===== config.mk =====
export PLATFORM = asap7
export DESIGN_NAME = uart_rx
export DESIGN_NICKNAME = d
export VERILOG_FILES = /design/src/rtl/uart_rx.sv
export SDC_FILE = /design/constraint.sdc
export NUM_CORES = 1
export LEC_CHECK = 0
export BUFFER_PORTS_ARGS = -buffer_cell BUFx2_ASAP7_75t_R
export CORE_ASPECT_RATIO = 0.8
export CORE_MARGIN = 0.75
export CORE_UTILIZATION = 55
export CORNER = TC
export CTS_CLUSTER_DIAMETER = 15
export DETAILED_ROUTE_END_ITERATION = 8
export GPL_TIMING_DRIVEN = 0
export PLACE_DENSITY = 0.78
export SLEW_MARGIN = 40
export SYNTH_ARGS = -nofsm -noshare
export SYNTH_HDL_FRONTEND = slang
export SYNTH_SLANG_ARGS = --single-unit

===== constraint.sdc =====
# times in ps, capacitances in fF
create_clock -name clk -period 300 [get_ports clk]
set_clock_uncertainty 10 [all_clocks]
set_input_delay 60 -clock clk [delete_from_list [all_inputs] [get_ports clk]]
set_output_delay 60 -clock clk [all_outputs]
set_load 1 [all_outputs]

===== src/rtl/uart_rx.sv =====
`default_nettype none
// ============================================================================
//  Module   : uart_rx
//  Purpose  : 8-bit asynchronous serial receiver with optional parity and
//             mid-bit sampling; one-cycle valid pulse per completed frame.
//  Revision : 1.0  initial release
// ============================================================================
module uart_rx #(
    parameter int unsigned CLOCK_FREQ = 50_000_000,
    parameter int unsigned BAUD_RATE  = 9600,
    parameter logic [1:0]  EN_PARITY  = 2'b00
) (
    input  logic       clk,
    input  logic       rst_n,
    input  logic       i_uart_rx,
    output logic [7:0] o_uart_data,
    output logic       o_uart_valid,
    output logic       o_parity_err,
    output logic       o_frame_err,
    output logic       o_uart_busy
);

    localparam logic [12:0] c_mcnt    = 13'(CLOCK_FREQ / BAUD_RATE - 1);
    localparam logic [12:0] c_half    = c_mcnt / 13'd2;
    localparam logic        c_par_en  = (EN_PARITY == 2'b11) || (EN_PARITY == 2'b01);
    localparam logic        c_par_odd = (EN_PARITY == 2'b11);

    typedef enum logic [2:0] {
        ST_IDLE   = 3'd0,
        ST_START  = 3'd1,
        ST_RX     = 3'd2,
        ST_PARITY = 3'd3,
        ST_STOP   = 3'd4
    } state_t;

    state_t      r_state;
    logic [12:0] r_cnt;
    logic [2:0]  r_bit_idx;
    logic [7:0]  r_shift;
    logic        r_par_err;
    logic        r_rx_meta;
    logic        r_rx_s;
    logic        r_rx_d;
    logic        w_par_exp;

    assign w_par_exp = c_par_odd ? ~^r_shift : ^r_shift;

    // Synchronizer and history flop idle high so reset never looks like a start edge.
    always_ff @(posedge clk or negedge rst_n) begin
        if (!rst_n) begin
            r_rx_meta <= 1'b1;
            r_rx_s    <= 1'b1;
            r_rx_d    <= 1'b1;
        end else begin
            r_rx_meta <= i_uart_rx;
            r_rx_s    <= r_rx_meta;
            r_rx_d    <= r_rx_s;
        end
    end

    always_ff @(posedge clk or negedge rst_n) begin
        if (!rst_n) begin
            r_state      <= ST_IDLE;
            r_cnt        <= 13'd0;
            r_bit_idx    <= 3'd0;
            r_shift      <= 8'd0;
            r_par_err    <= 1'b0;
            o_uart_data  <= 8'd0;
            o_uart_valid <= 1'b0;
            o_parity_err <= 1'b0;
            o_frame_err  <= 1'b0;
            o_uart_busy  <= 1'b0;
        end else begin
            o_uart_valid <= 1'b0;
            case (r_state)
                ST_IDLE: begin
                    if (r_rx_d && !r_rx_s) begin
                        r_state     <= ST_START;
                        o_uart_busy <= 1'b1;
                        r_cnt       <= 13'd0;
                        r_bit_idx   <= 3'd0;
                    end else begin
                        o_uart_busy <= 1'b0;
                    end
                end
                ST_START: begin
                    if (r_cnt == c_half) begin
                        r_cnt   <= 13'd0;
                        r_state <= r_rx_s ? ST_IDLE : ST_RX;
                    end else begin
                        r_cnt <= r_cnt + 13'd1;
                    end
                end
                ST_RX: begin
                    if (r_cnt == c_mcnt) begin
                        r_shift[r_bit_idx] <= r_rx_s;
                        r_cnt              <= 13'd0;
                        if (r_bit_idx == 3'd7) begin
                            r_state <= c_par_en ? ST_PARITY : ST_STOP;
                        end else begin
                            r_bit_idx <= r_bit_idx + 3'd1;
                        end
                    end else begin
                        r_cnt <= r_cnt + 13'd1;
                    end
                end
                ST_PARITY: begin
                    if (r_cnt == c_mcnt) begin
                        r_par_err <= (r_rx_s != w_par_exp);
                        r_cnt     <= 13'd0;
                        r_state   <= ST_STOP;
                    end else begin
                        r_cnt <= r_cnt + 13'd1;
                    end
                end
                ST_STOP: begin
                    // Leaving at mid-stop-bit leaves half a bit to catch a back-to-back start edge.
                    if (r_cnt == c_mcnt) begin
                        o_uart_data  <= r_shift;
                        o_uart_valid <= 1'b1;
                        o_frame_err  <= ~r_rx_s;
                        o_parity_err <= c_par_en ? r_par_err : 1'b0;
                        r_cnt        <= 13'd0;
                        r_state      <= ST_IDLE;
                    end else begin
                        r_cnt <= r_cnt + 13'd1;
                    end
                end
                default: begin
                    r_state     <= ST_IDLE;
                    r_cnt       <= 13'd0;
                    r_bit_idx   <= 3'd0;
                    o_uart_busy <= 1'b0;
                end
            endcase
        end
    end

endmodule
`default_nettype wire


==> results of run 1 <==
## worst reg2reg max path, stage by stage, from the launching register on
cell and delay (ps):
DFFASRHQNx1 63, BUFx3 29, AND2x4 24, OA211x2 44
BUFx3 33, OR3x1 39, NAND2x1 12, OA211x2 26
## state kept, by name, indices dropped and copies added, names as in the netlist
register	cells
o_frame_err	1
r_rx_s	1
o_uart_data	8
r_shift	8
r_cnt	13
r_rx_d	1
r_rx_meta	1
r_bit_idx	3
o_uart_busy	1
o_uart_valid	1
r_state	3
## cell usage after synthesis
master       instances  area [sq um]
DFFASRHQNx1         41          15.5
INVx1               30          1.31
NAND2x1             19          1.66
AND3x1              17          1.49
OR3x1               14          1.22
OA21x2              11          1.12
OR4x1               10          1.02
AND2x2               9         0.787
AO21x1               8         0.700
AOI21x1              8         0.933
BUFx2                8         0.583
OAI21x1              8         0.933
AND5x1               7         0.816
OA211x2              6         0.700
AND4x1               5         0.510
BUFx3                4         0.350
BUFx6f               3         0.437
NAND3x1              3         0.481
NOR2x1               3         0.262
OR5x1                3         0.350
AND5x2               2         0.583
AOI22x1              2         0.292
OR2x2                2         0.175
XOR2x2               2         0.321
AND2x4               1         0.146
AND3x2               1         0.102
AO21x2               1         0.102
AO22x1               1         0.131
AO31x2               1         0.233
BUFx4f               1         0.117
NOR3x2               1         0.292
OA22x2               1         0.146
OA31x2               1         0.219
TIEHIx1              1        0.0437
TIELOx1              1        0.0437
XNOR2x1              1         0.175
## cell type report
type | count | area, sq um
sequential | 41 | 15.5
clock inverter | 1 | 0.0729
inverter | 30 | 1.33
tie | 42 | 1.84
clock buffer | 7 | 0.612
multi-input combinational | 148 | 16.0
timing repair buffer | 33 | 3.02
fill | 325 | 18.2
tap | 50 | 1.46
buffer | 14 | 1.28
## stage by stage
stage          hold slack (ps)  setup slack (ps)  cells
4_1_cts                   6.43             0.601    356
3_3_place_gp              37.6             -8.85    340
2_1_floorplan             23.3              5.03    277
3_5_place_dp              39.3             -8.33    340
5_1_grt                   3.56             0.772    366
6_report                  7.22              5.65    366
## cell families (layout without fill, tap and decap cells)
logic type                Yosys count  in the layout  synth area share (%)
other                               2             42                 0.255
DFF                                41             41                  45.3
buffers and inverters              46             85                  8.15
AOI/OAI and AO/OA                  48             48                  16.1
xor gates and xnor gates            3              3                  1.44
and+or+nand+nor                    97             97                  28.8
## routing by layer
layer  vias to the layer above  GRT usage (%)  routed length, microns
M1                         936              -                       -
M2                        1336           21.1                     236
M3                         171           15.5                     277
M4                          13           2.75                      73
M5                           0           1.75                       9
M6                           0              0                       0
M7                           -              0                       0
## final timing paths
| kind | endpoint | slack (ps) | depth (start not counted) |
|---|---|---|---|
| worst max-delay path | r_cnt[2]$_DFFE_PN0P_ | 6 | 7 |
| worst min-delay path | r_rx_meta$_DFF_PN1_ | 7 | 2 |
| worst max register to register | r_cnt[2]$_DFFE_PN0P_ | 6 | 7 |
| worst min register to register | r_rx_s$_DFF_PN1_ | 37 | 1 |
| max in group asynchronous | r_rx_meta$_DFF_PN1_ | 218 | 3 |
| min in group asynchronous | r_cnt[1]$_DFFE_PN0P_ | 21 | 3 |
## repair_timing
action | in CTS | in global routing
hold endpoints to repair | 1 | 4
hold buffers | 1 | 2
pin swaps | 2 | 2
gates cloned | 0 | 1
setup buffers | 8 | 6
resized for setup | 0 | 3
endpoints found under the setup margin | 20 | 15
## power by group through the flow
stage / registers (mW) / clock network [mW] / logic [mW]
after CTS: 0.124 / 0.0855 / 0.207
after global placement: 0.131 / 0 / 0.195
final: 0.123 / 0.0853 / 0.220
after detailed placement: 0.131 / 0 / 0.197
after global routing: 0.124 / 0.0908 / 0.230
after floorplan: 0.130 / 0 / 0.173
==> summary.txt, run 1 <==
Outcome
  – Run status: finished clean

Finish
  – Share of cells above drive strength 1: 30.4%
  – # diodes: 0
  – Commonest cells after routing, fill and taps aside: 41 x DFFASRHQNx1, 41 x TIEHIx1, 31 x BUFx2, 29 x INVx1, 19 x NAND2x1
  – Final Cell Area: 41.2 sq um
  – Final design utilization: 69.3%
  – Nets: 318
  – Synth-to-layout area growth: 19.9%

Logic synthesis
  – Sequential-to-total area share from yosys stat: 45.3%
  – Synth unique cells: 36
  – Mapped Area: 34.3 sq um
  – Synth Area per Inst: 0.145 sq um
  – Seq cells post-synth: 41
  – YS warnings: 1
  – Gate Count Post-Synth: 237

Routing
  – Detailed-route DRC error count: 0
  – Wirelength, routed: 596 microns
  – Routed Antenna Nets: 0
  – Via density: 6.71
  – Drt wl/cell: 1.63 microns
  – Via count: 2456
  – DR iter-0 viols: 59
  – Drt first pass iters: 3

GRT
  – Total gr overflow: 0
  – Gr usage total: 8.41%
  – Number of global-route vias before repair: 2156
  – First-pass GRT wire length: 972 microns
  – Largest net degree at the start of global routing: 42

Clocking
  – Clk slew on worst S/H paths: 37 ps
  – CTS Sinks: 41
  – Clock root cell: BUFx2
  – Worst skew pair latency: 54 ps
  – Htree depth: 2
  – CTS tree: done
  – TritonCTS Buffers: 5
  – Max clock buf depth: 2

Setup path
  – Delay-heaviest family, CP: simple AND/OR/NAND/NOR gates
  – Worst r2r src: r_state[0]$_DFFE_PN0P_
  – Critical path launch point: r_state[0]$_DFFE_PN0P_
  – CP max-delay cell: DFFASRHQNx1
  – CP cell instances: BUFx3 > AND2x4 > OA211x2 > BUFx3 > OR3x1 > NAND2x1 > OA211x2
  – Crit Path Category: reg -> reg
  – Critical path required time: 329 ps
  – Startpoint types: flop
  – Crit path buf inv count: 2
  – Worst setup EP type: flop
  – Worst-path maximum fanout: 10
  – Worst stage delay on the critical path: 63 ps
  – Arr. time, crit path: 324 ps

Power and ir drop
  – Sw power: 176 uW
  – Share of power burned in registers: 28.8%
  – Switching portion of total power: 41.0%
  – Pwr dens: 10400 mW/mm^2
  – Tot Pwr: 428 uW
  – Leak pwr: 32.0 nW
  – Combinational Power Share: 51.3%
  – Clock power share: 19.9%
  – Int Pwr: 253 uW
  – Max VDD drop: 3.21 mV

STA
  – Setup TNS: 0 ps
  – Worst-margin pin slew: 70.3 ps
  – Slew headroom: 78.0%
  – Fin crit period: 294 ps
  – Hold violation count in the final report: 0
  – Part of the cycle the worst path needs: 98.1%
  – RSZ-0062 raised after global routing: no
  – Finish-stage setup viols: 0
  – Slew Viols, Final: 0
  – Max frequency: 3.40 GHz

Placed design
  – Area post-placement: 38.5 sq um
  – Global placement routability congestion: 0.551
  – IO Port Bufs: 13
  – DP HPWL: 418 microns

Worst hold path
  – Worst min path class: in -> reg
  – Worst Hold Launch: i_uart_rx

Flow run
  – Max-cap violations: 0

Floorplanning
  – Placeable core area: 59.4 sq um
  – Starting density of the core: 57.8%
  – Full die area: 88.5 sq um
  – Die width: 10.3 microns
  – Die span in y: 8.57 microns
  – IO Pins: 15
  – Site row count: 25
Power figures use the tool's default switching activity.
==> run 2, diff against run 1 <==
==> constraint.sdc (replaced) <==
# times in ps, capacitances in fF
create_clock -name clk -period 260 [get_ports clk]
set_clock_uncertainty 10 [all_clocks]
set_input_delay 52 -clock clk [delete_from_list [all_inputs] [get_ports clk]]
set_output_delay 52 -clock clk [all_outputs]
set_load 1 [all_outputs]
==> run 2 against run 1 <==
Against the previous run:
- die area is the same
- worst hold slack better by 5.4 ps
- fmax up 0.99%
- routed wire length increased by 14%
- non-clock buffer count grew 23
- design area increased by 9.0%
- combinational power up 51%
- sequential share of layout area is 3.1 points lower
- largest power group unchanged
- critical path depth is 1 lower
- the run now ends with setup timing unresolved
- via count is 6.4% higher
- setup slack got worse by 37 ps
==> summary.txt, run 2 (synthesis gave the netlist of run 1 again) <==
Finish
  – Final design utilization: 75.5%
  – Largest register FFs: 13
  – Synth-to-layout area growth: 30.7%
  – Fin cells: 389
  – Commonest cells after routing, fill and taps aside: 41 x DFFASRHQNx1, 41 x TIEHIx1, 30 x BUFx2, 29 x BUFx3, 25 x INVx1
  – # diodes: 0
  – Top reg by flops: r_cnt
  – Biggest regs: r_cnt (13), o_uart_data (8), r_shift (8)
  – Nets: 341
  – Share of cells above drive strength 1: 38.1%

Routing
  – Drt first pass iters: 3
  – Routed Antenna Nets: 0
  – Detailed-route DRC error count: 0
  – DR iter-0 viols: 68
  – Via density: 6.72
  – Via count: 2613
  – Drt wl/cell: 1.75 microns
  – Wirelength, routed: 681 microns

Placed design
  – DP HPWL: 401 microns
  – Cells after DPL: 340
  – IO Port Bufs: 13
  – Global placement routability congestion: 0.551

STA
  – Worst-margin pin slew: 65.4 ps
  – Slew headroom: 79.6%
  – Slew Viols, Final: 0
  – Fin crit period: 291 ps
  – Setup TNS: -670 ps
  – Max frequency: 3.43 GHz
  – Hold violation count in the final report: 0
  – Part of the cycle the worst path needs: 112%
  – PnR worst setup slack: -31.5 ps
  – WHS: 12.6 ps
  – RSZ-0062 raised after global routing: yes
  – Finish-stage setup viols: 35

Setup path
  – Arr. time, crit path: 319 ps
  – CP cell instances: BUFx3 > AND2x4 > OA211x2 > OR5x1 > OAI21x1 > AND3x1
  – Crit Path Category: reg -> reg
  – Worst stage delay on the critical path: 65 ps
  – Critical path required time: 288 ps
  – Worst-path maximum fanout: 5
  – Crit path buf inv count: 1
  – CP max-delay cell: DFFASRHQNx1
  – Delay-heaviest family, CP: simple AND/OR/NAND/NOR gates
  – FF-to-FF path depth: 6
  – Crit path depth: 6
  – Startpoint types: flop
  – Worst setup EP type: flop

Worst hold path
  – Worst min path class: in -> async

Power and ir drop
  – Share of power burned in registers: 24.0%
  – Switching portion of total power: 38.9%
  – Pwr dens: 13100 mW/mm^2
  – Int Pwr: 360 uW
  – Sw power: 230 uW
  – Clock power share: 19.7%
  – Combinational Power Share: 56.3%
  – Max VDD drop: 4.50 mV
  – Leak pwr: 39.4 nW

Clocking
  – Max clock buf depth: 2
  – Htree depth: 2
  – Worst skew pair latency: 55 ps
  – CTS tree: done
  – Clock root cell: BUFx2
  – Clk slew on worst S/H paths: 40 ps
  – TritonCTS Buffers: 5
  – CTS Sinks: 41

GRT
  – Number of global-route vias before repair: 2220
  – Gr usage total: 9.11%
  – First-pass GRT wire length: 1060 microns
  – Total gr overflow: 0
  – Largest net degree at the start of global routing: 42

Floorplanning
  – Die width: 10.3 microns
  – Placeable core area: 59.4 sq um
  – Starting density of the core: 57.8%
  – Die span in y: 8.57 microns
  – Full die area: 88.5 sq um
  – IO Pins: 15
  – Site row count: 25

Outcome
  – Failing checks: setup timing
  – Run status: finished, violations left

Flow run
  – Max-cap violations: 0
==> run 2: cell count changes in the layout (fill, tap and decap cells not counted), moves of 3 or more <==
cell	delta
INVx1	-4
AND3x1	-3
INVx2	+4
BUFx3	+13
BUFx10	+3
BUFx6f	+7
==> run 2: power by group through the flow <==
stage	Sequential, mW	Combinational (mW)	Clock (mW)
after floorplan	0.150	0.199	0
after global placement	0.151	0.225	0
after detailed placement	0.152	0.227	0
after CTS	0.141	0.306	0.117
after global routing	0.142	0.344	0.122
final	0.141	0.332	0.116
==> run 2: timing repair <==
| item | CTS | global route |
|---|---|---|
| gates resized for setup | 12 | 13 |
| endpoints found under the setup margin | 34 | 36 |
| pin swaps | 8 | 18 |
| setup buffers | 24 | 10 |
| cloned | 2 | 0 |
| hold buffers | 2 | 2 |
| endpoints found under the hold margin | 1 | 8 |
==> run 2: final cells by class <==
| type | instances | area [sq um] |
|---|---|---|
| flip-flops and latches | 41 | 15.5 |
| multi-input cells | 148 | 16.7 |
| well taps | 50 | 1.46 |
| fillers | 275 | 14.6 |
| clock inverters | 1 | 0.0875 |
| plain buffers | 15 | 1.66 |
| tie cells | 42 | 1.84 |
| clock buffers | 7 | 0.773 |
| inverters | 30 | 1.39 |
| repair buffers | 55 | 5.38 |
==> run 2: through the flow <==
step / instance area (sq um) / worst slack, ps / power [mW]
after floorplan: 36.4 / -18.2 / 0.350
after global placement: 38.8 / -36.2 / 0.376
after detailed placement: 38.8 / -38.3 / 0.378
after CTS: 42.7 / -29.1 / 0.564
after global routing: 44.9 / -36.8 / 0.608
final: 44.9 / -31.5 / 0.590
==> run 2: final timing paths <==
| check | from | slack [ps] | endpoint |
|---|---|---|---|
| setup / recovery | r_state[0]$_DFFE_PN0P_ | -31 | r_cnt[7]$_DFFE_PN0P_ |
| min in group clk | i_uart_rx | 15 | r_rx_meta$_DFF_PN1_ |
| hold reg to reg | r_rx_meta$_DFF_PN1_ | 36 | r_rx_s$_DFF_PN1_ |
| hold / removal | rst_n | 13 | r_cnt[5]$_DFFE_PN0P_ |
| max in group asynchronous | rst_n | 191 | r_rx_meta$_DFF_PN1_ |
| setup reg to reg | r_state[0]$_DFFE_PN0P_ | -31 | r_cnt[7]$_DFFE_PN0P_ |
==> run 2: worst reg2reg max path: stages (launching register included) <==
cell         delay (ps)
DFFASRHQNx1          65
BUFx3                27
AND2x4               21
OA211x2              48
OR5x1                58
OAI21x1              20
AND3x1               26
==> run 2: layer usage <==
metal	GRT usage, %	wire length [microns]	vias to the layer above
M3	16.2	330	200
M7	0	0	-
M2	24.7	254	1414
M1	-	-	980
M6	0	0	0
M4	2.34	86	17
M5	1.37	9	2
==> run 3, diff against run 2 <==
--- a/config.mk
+++ b/config.mk
@@ -12,7 +12,7 @@
 export CORNER = TC
 export CTS_CLUSTER_DIAMETER = 15
 export DETAILED_ROUTE_END_ITERATION = 8
-export GPL_TIMING_DRIVEN = 0
+export GPL_TIMING_DRIVEN = 1
 export PLACE_DENSITY = 0.78
 export SLEW_MARGIN = 40
 export SYNTH_ARGS = -nofsm -noshare
==> run 3 against run 2 <==
Against the previous run:
- routed wire length up 3.8%
- design area rose by 2.0%
- the flow still finishes with violations (setup timing)
- core utilization increased by 1.5 points
- flip-flop and latch count unchanged
==> summary.txt, run 3 (synthesis gave the netlist of run 1 again) <==
Placed design
  – DP HPWL: 453 microns
  – Cells after DPL: 363
  – Global placement routability congestion: 0.557
  – Area post-placement: 40.7 sq um
  – IO Port Bufs: 13

Finish
  – Synth-to-layout area growth: 33.3%
  – Most common cell after layout, fill and taps aside: BUFx3
  – Largest register FFs: 13
  – Fin cells: 392
  – Biggest regs: r_cnt (13), o_uart_data (8), r_shift (8)
  – Fill cells: 252
  – Nets: 346
  – Top reg by flops: r_cnt
  – # diodes: 0
  – Commonest cells after routing, fill and taps aside: 46 x BUFx3, 41 x DFFASRHQNx1, 41 x TIEHIx1, 26 x INVx1, 21 x BUFx2
  – Final Cell Area: 45.8 sq um
  – Share of cells above drive strength 1: 40.9%

Clocking
  – Clk slew on worst S/H paths: 34 ps
  – Htree depth: 2
  – Worst skew pair latency: 53 ps
  – Clock root cell: BUFx2
  – CTS Sinks: 41
  – Max clock buf depth: 2
  – CTS tree: done
  – TritonCTS Buffers: 5

GRT
  – Largest net degree at the start of global routing: 25
  – First-pass GRT wire length: 1120 microns
  – Number of global-route vias before repair: 2334
  – Total gr overflow: 0
  – Gr usage total: 9.72%

Routing
  – Via density: 6.87
  – Routed Antenna Nets: 0
  – Wirelength, routed: 707 microns
  – DR iter-0 viols: 53
  – Via count: 2694
  – Detailed-route DRC error count: 0
  – Drt wl/cell: 1.80 microns
  – Drt first pass iters: 2

Power and ir drop
  – Max VDD drop: 3.97 mV
  – Pwr dens: 12100 mW/mm^2
  – Share of power burned in registers: 27.2%
  – Sw power: 218 uW
  – Combinational Power Share: 56.3%
  – Switching portion of total power: 39.2%
  – Leak pwr: 39.9 nW
  – Int Pwr: 337 uW
  – Clock power share: 16.5%

STA
  – Max frequency: 3.60 GHz
  – Finish-stage setup viols: 34
  – PnR worst setup slack: -18.0 ps
  – Part of the cycle the worst path needs: 107%
  – RSZ-0062 raised after global routing: yes
  – WHS: 13.6 ps
  – Setup TNS: -383 ps
  – Worst-margin pin slew: 111 ps
  – Slew headroom: 65.3%
  – Fin crit period: 278 ps
  – Hold violation count in the final report: 0
  – Slew Viols, Final: 0

Flow run
  – Max-cap violations: 0

Setup path
  – CP max-delay cell: DFFASRHQNx1
  – Crit path buf inv count: 2
  – Critical path required time: 300 ps
  – Worst-path maximum fanout: 7
  – Most frequent CP cell: BUFx6f
  – Crit Path Category: reg -> reg
  – Worst stage delay on the critical path: 84 ps
  – Delay-heaviest family, CP: simple AND/OR/NAND/NOR gates
  – Worst setup EP type: flop
  – Arr. time, crit path: 318 ps
  – Critical path launch point: r_cnt[0]$_DFFE_PN0P_
  – Startpoint types: flop
  – CP cell instances: NOR3x2 > AND5x2 > BUFx6f > AND3x4 > BUFx6f > AND3x1 > AOI21x1
  – Worst r2r src: r_cnt[0]$_DFFE_PN0P_

Floorplanning
  – Die width: 10.3 microns
  – Full die area: 88.5 sq um
  – Placeable core area: 59.4 sq um
  – Site row count: 25
  – Die span in y: 8.57 microns
  – Starting density of the core: 57.8%
  – IO Pins: 15

Outcome
  – Run status: finished, violations left
  – Failing checks: setup timing

Worst hold path
  – Worst min path class: in -> async
-- run 3: cell types whose count changed in the layout (fill, tap and decap cells not counted), sizes merged --
cell and change:
BUF +3, INV -1, OA211 +1
-- run 3: path summary, 6_finish.rpt --
kind	to	slack [ps]	depth (start not counted)
max in group asynchronous	r_cnt[10]$_DFFE_PN0P_	145	3
min reg2reg	r_rx_s$_DFF_PN1_	38	1
min	r_cnt[4]$_DFFE_PN0P_	14	2
min in group clk	r_rx_meta$_DFF_PN1_	17	3
max	r_shift[0]$_DFFE_PN0P_	-18	7
max reg2reg	r_shift[0]$_DFFE_PN0P_	-18	7
-- run 3: power by group through the flow --
stage | clock, mW | sequential, mW | combinational [mW]
global placement | 0 | 0.157 | 0.239
global route | 0.0993 | 0.152 | 0.323
floorplan | 0 | 0.150 | 0.199
detailed placement | 0 | 0.157 | 0.240
CTS | 0.0921 | 0.151 | 0.288
finish | 0.0915 | 0.151 | 0.312
-- run 3: per-layer routing --
metal,track usage (%),vias to the layer above,part of all wire (%),routed length [microns]
M5,2.27,0,1.3,9
M1,-,992,-,-
M6,0,0,0,0
M7,0,-,0,0
M4,2.48,19,14,98
M2,25.3,1456,38,267
M3,17.6,227,47,331
-- run 3: repair_timing --
item                                   4_1_cts  5_1_grt
gates resized for setup                     28        5
cloned                                       2        0
hold buffers                                 3        0
setup buffers                               14        4
endpoints found under the hold margin        4        0
pin swaps                                   32       11
setup endpoints to repair                   35       36
-- run 3: worst reg2reg max path, stage by stage, from the launching register on --
cell and delay (ps):
DFFASRHQNx1 84, NOR3x2 22, AND5x2 41, BUFx6f 25, AND3x4 35, BUFx6f 22, AND3x1 27, AOI21x1 10
-- run 3: metrics by stage --
step           total power [mW]  setup slack, ps  util [%]
2_1_floorplan             0.350            -18.2         -
3_3_place_gp              0.395            -25.8      68.6
3_5_place_dp              0.397            -27.3      68.6
6_report                  0.555            -18.0      77.1
5_1_grt                   0.575            -21.8      77.1
4_1_cts                   0.531            -13.7      76.0
-- run 3: area by class of cell --
type                    count  area [sq um]  share of cell area, %
tie cells                  42          1.84                   4.01
clock buffers               6         0.569                   1.24
flip-flops and latches     41          15.5                   33.9
multi-input cells         149          18.1                   39.5
repair buffers             74          6.94                   15.2
well taps                  50          1.46                   3.18
inverters                  30          1.37                   2.99
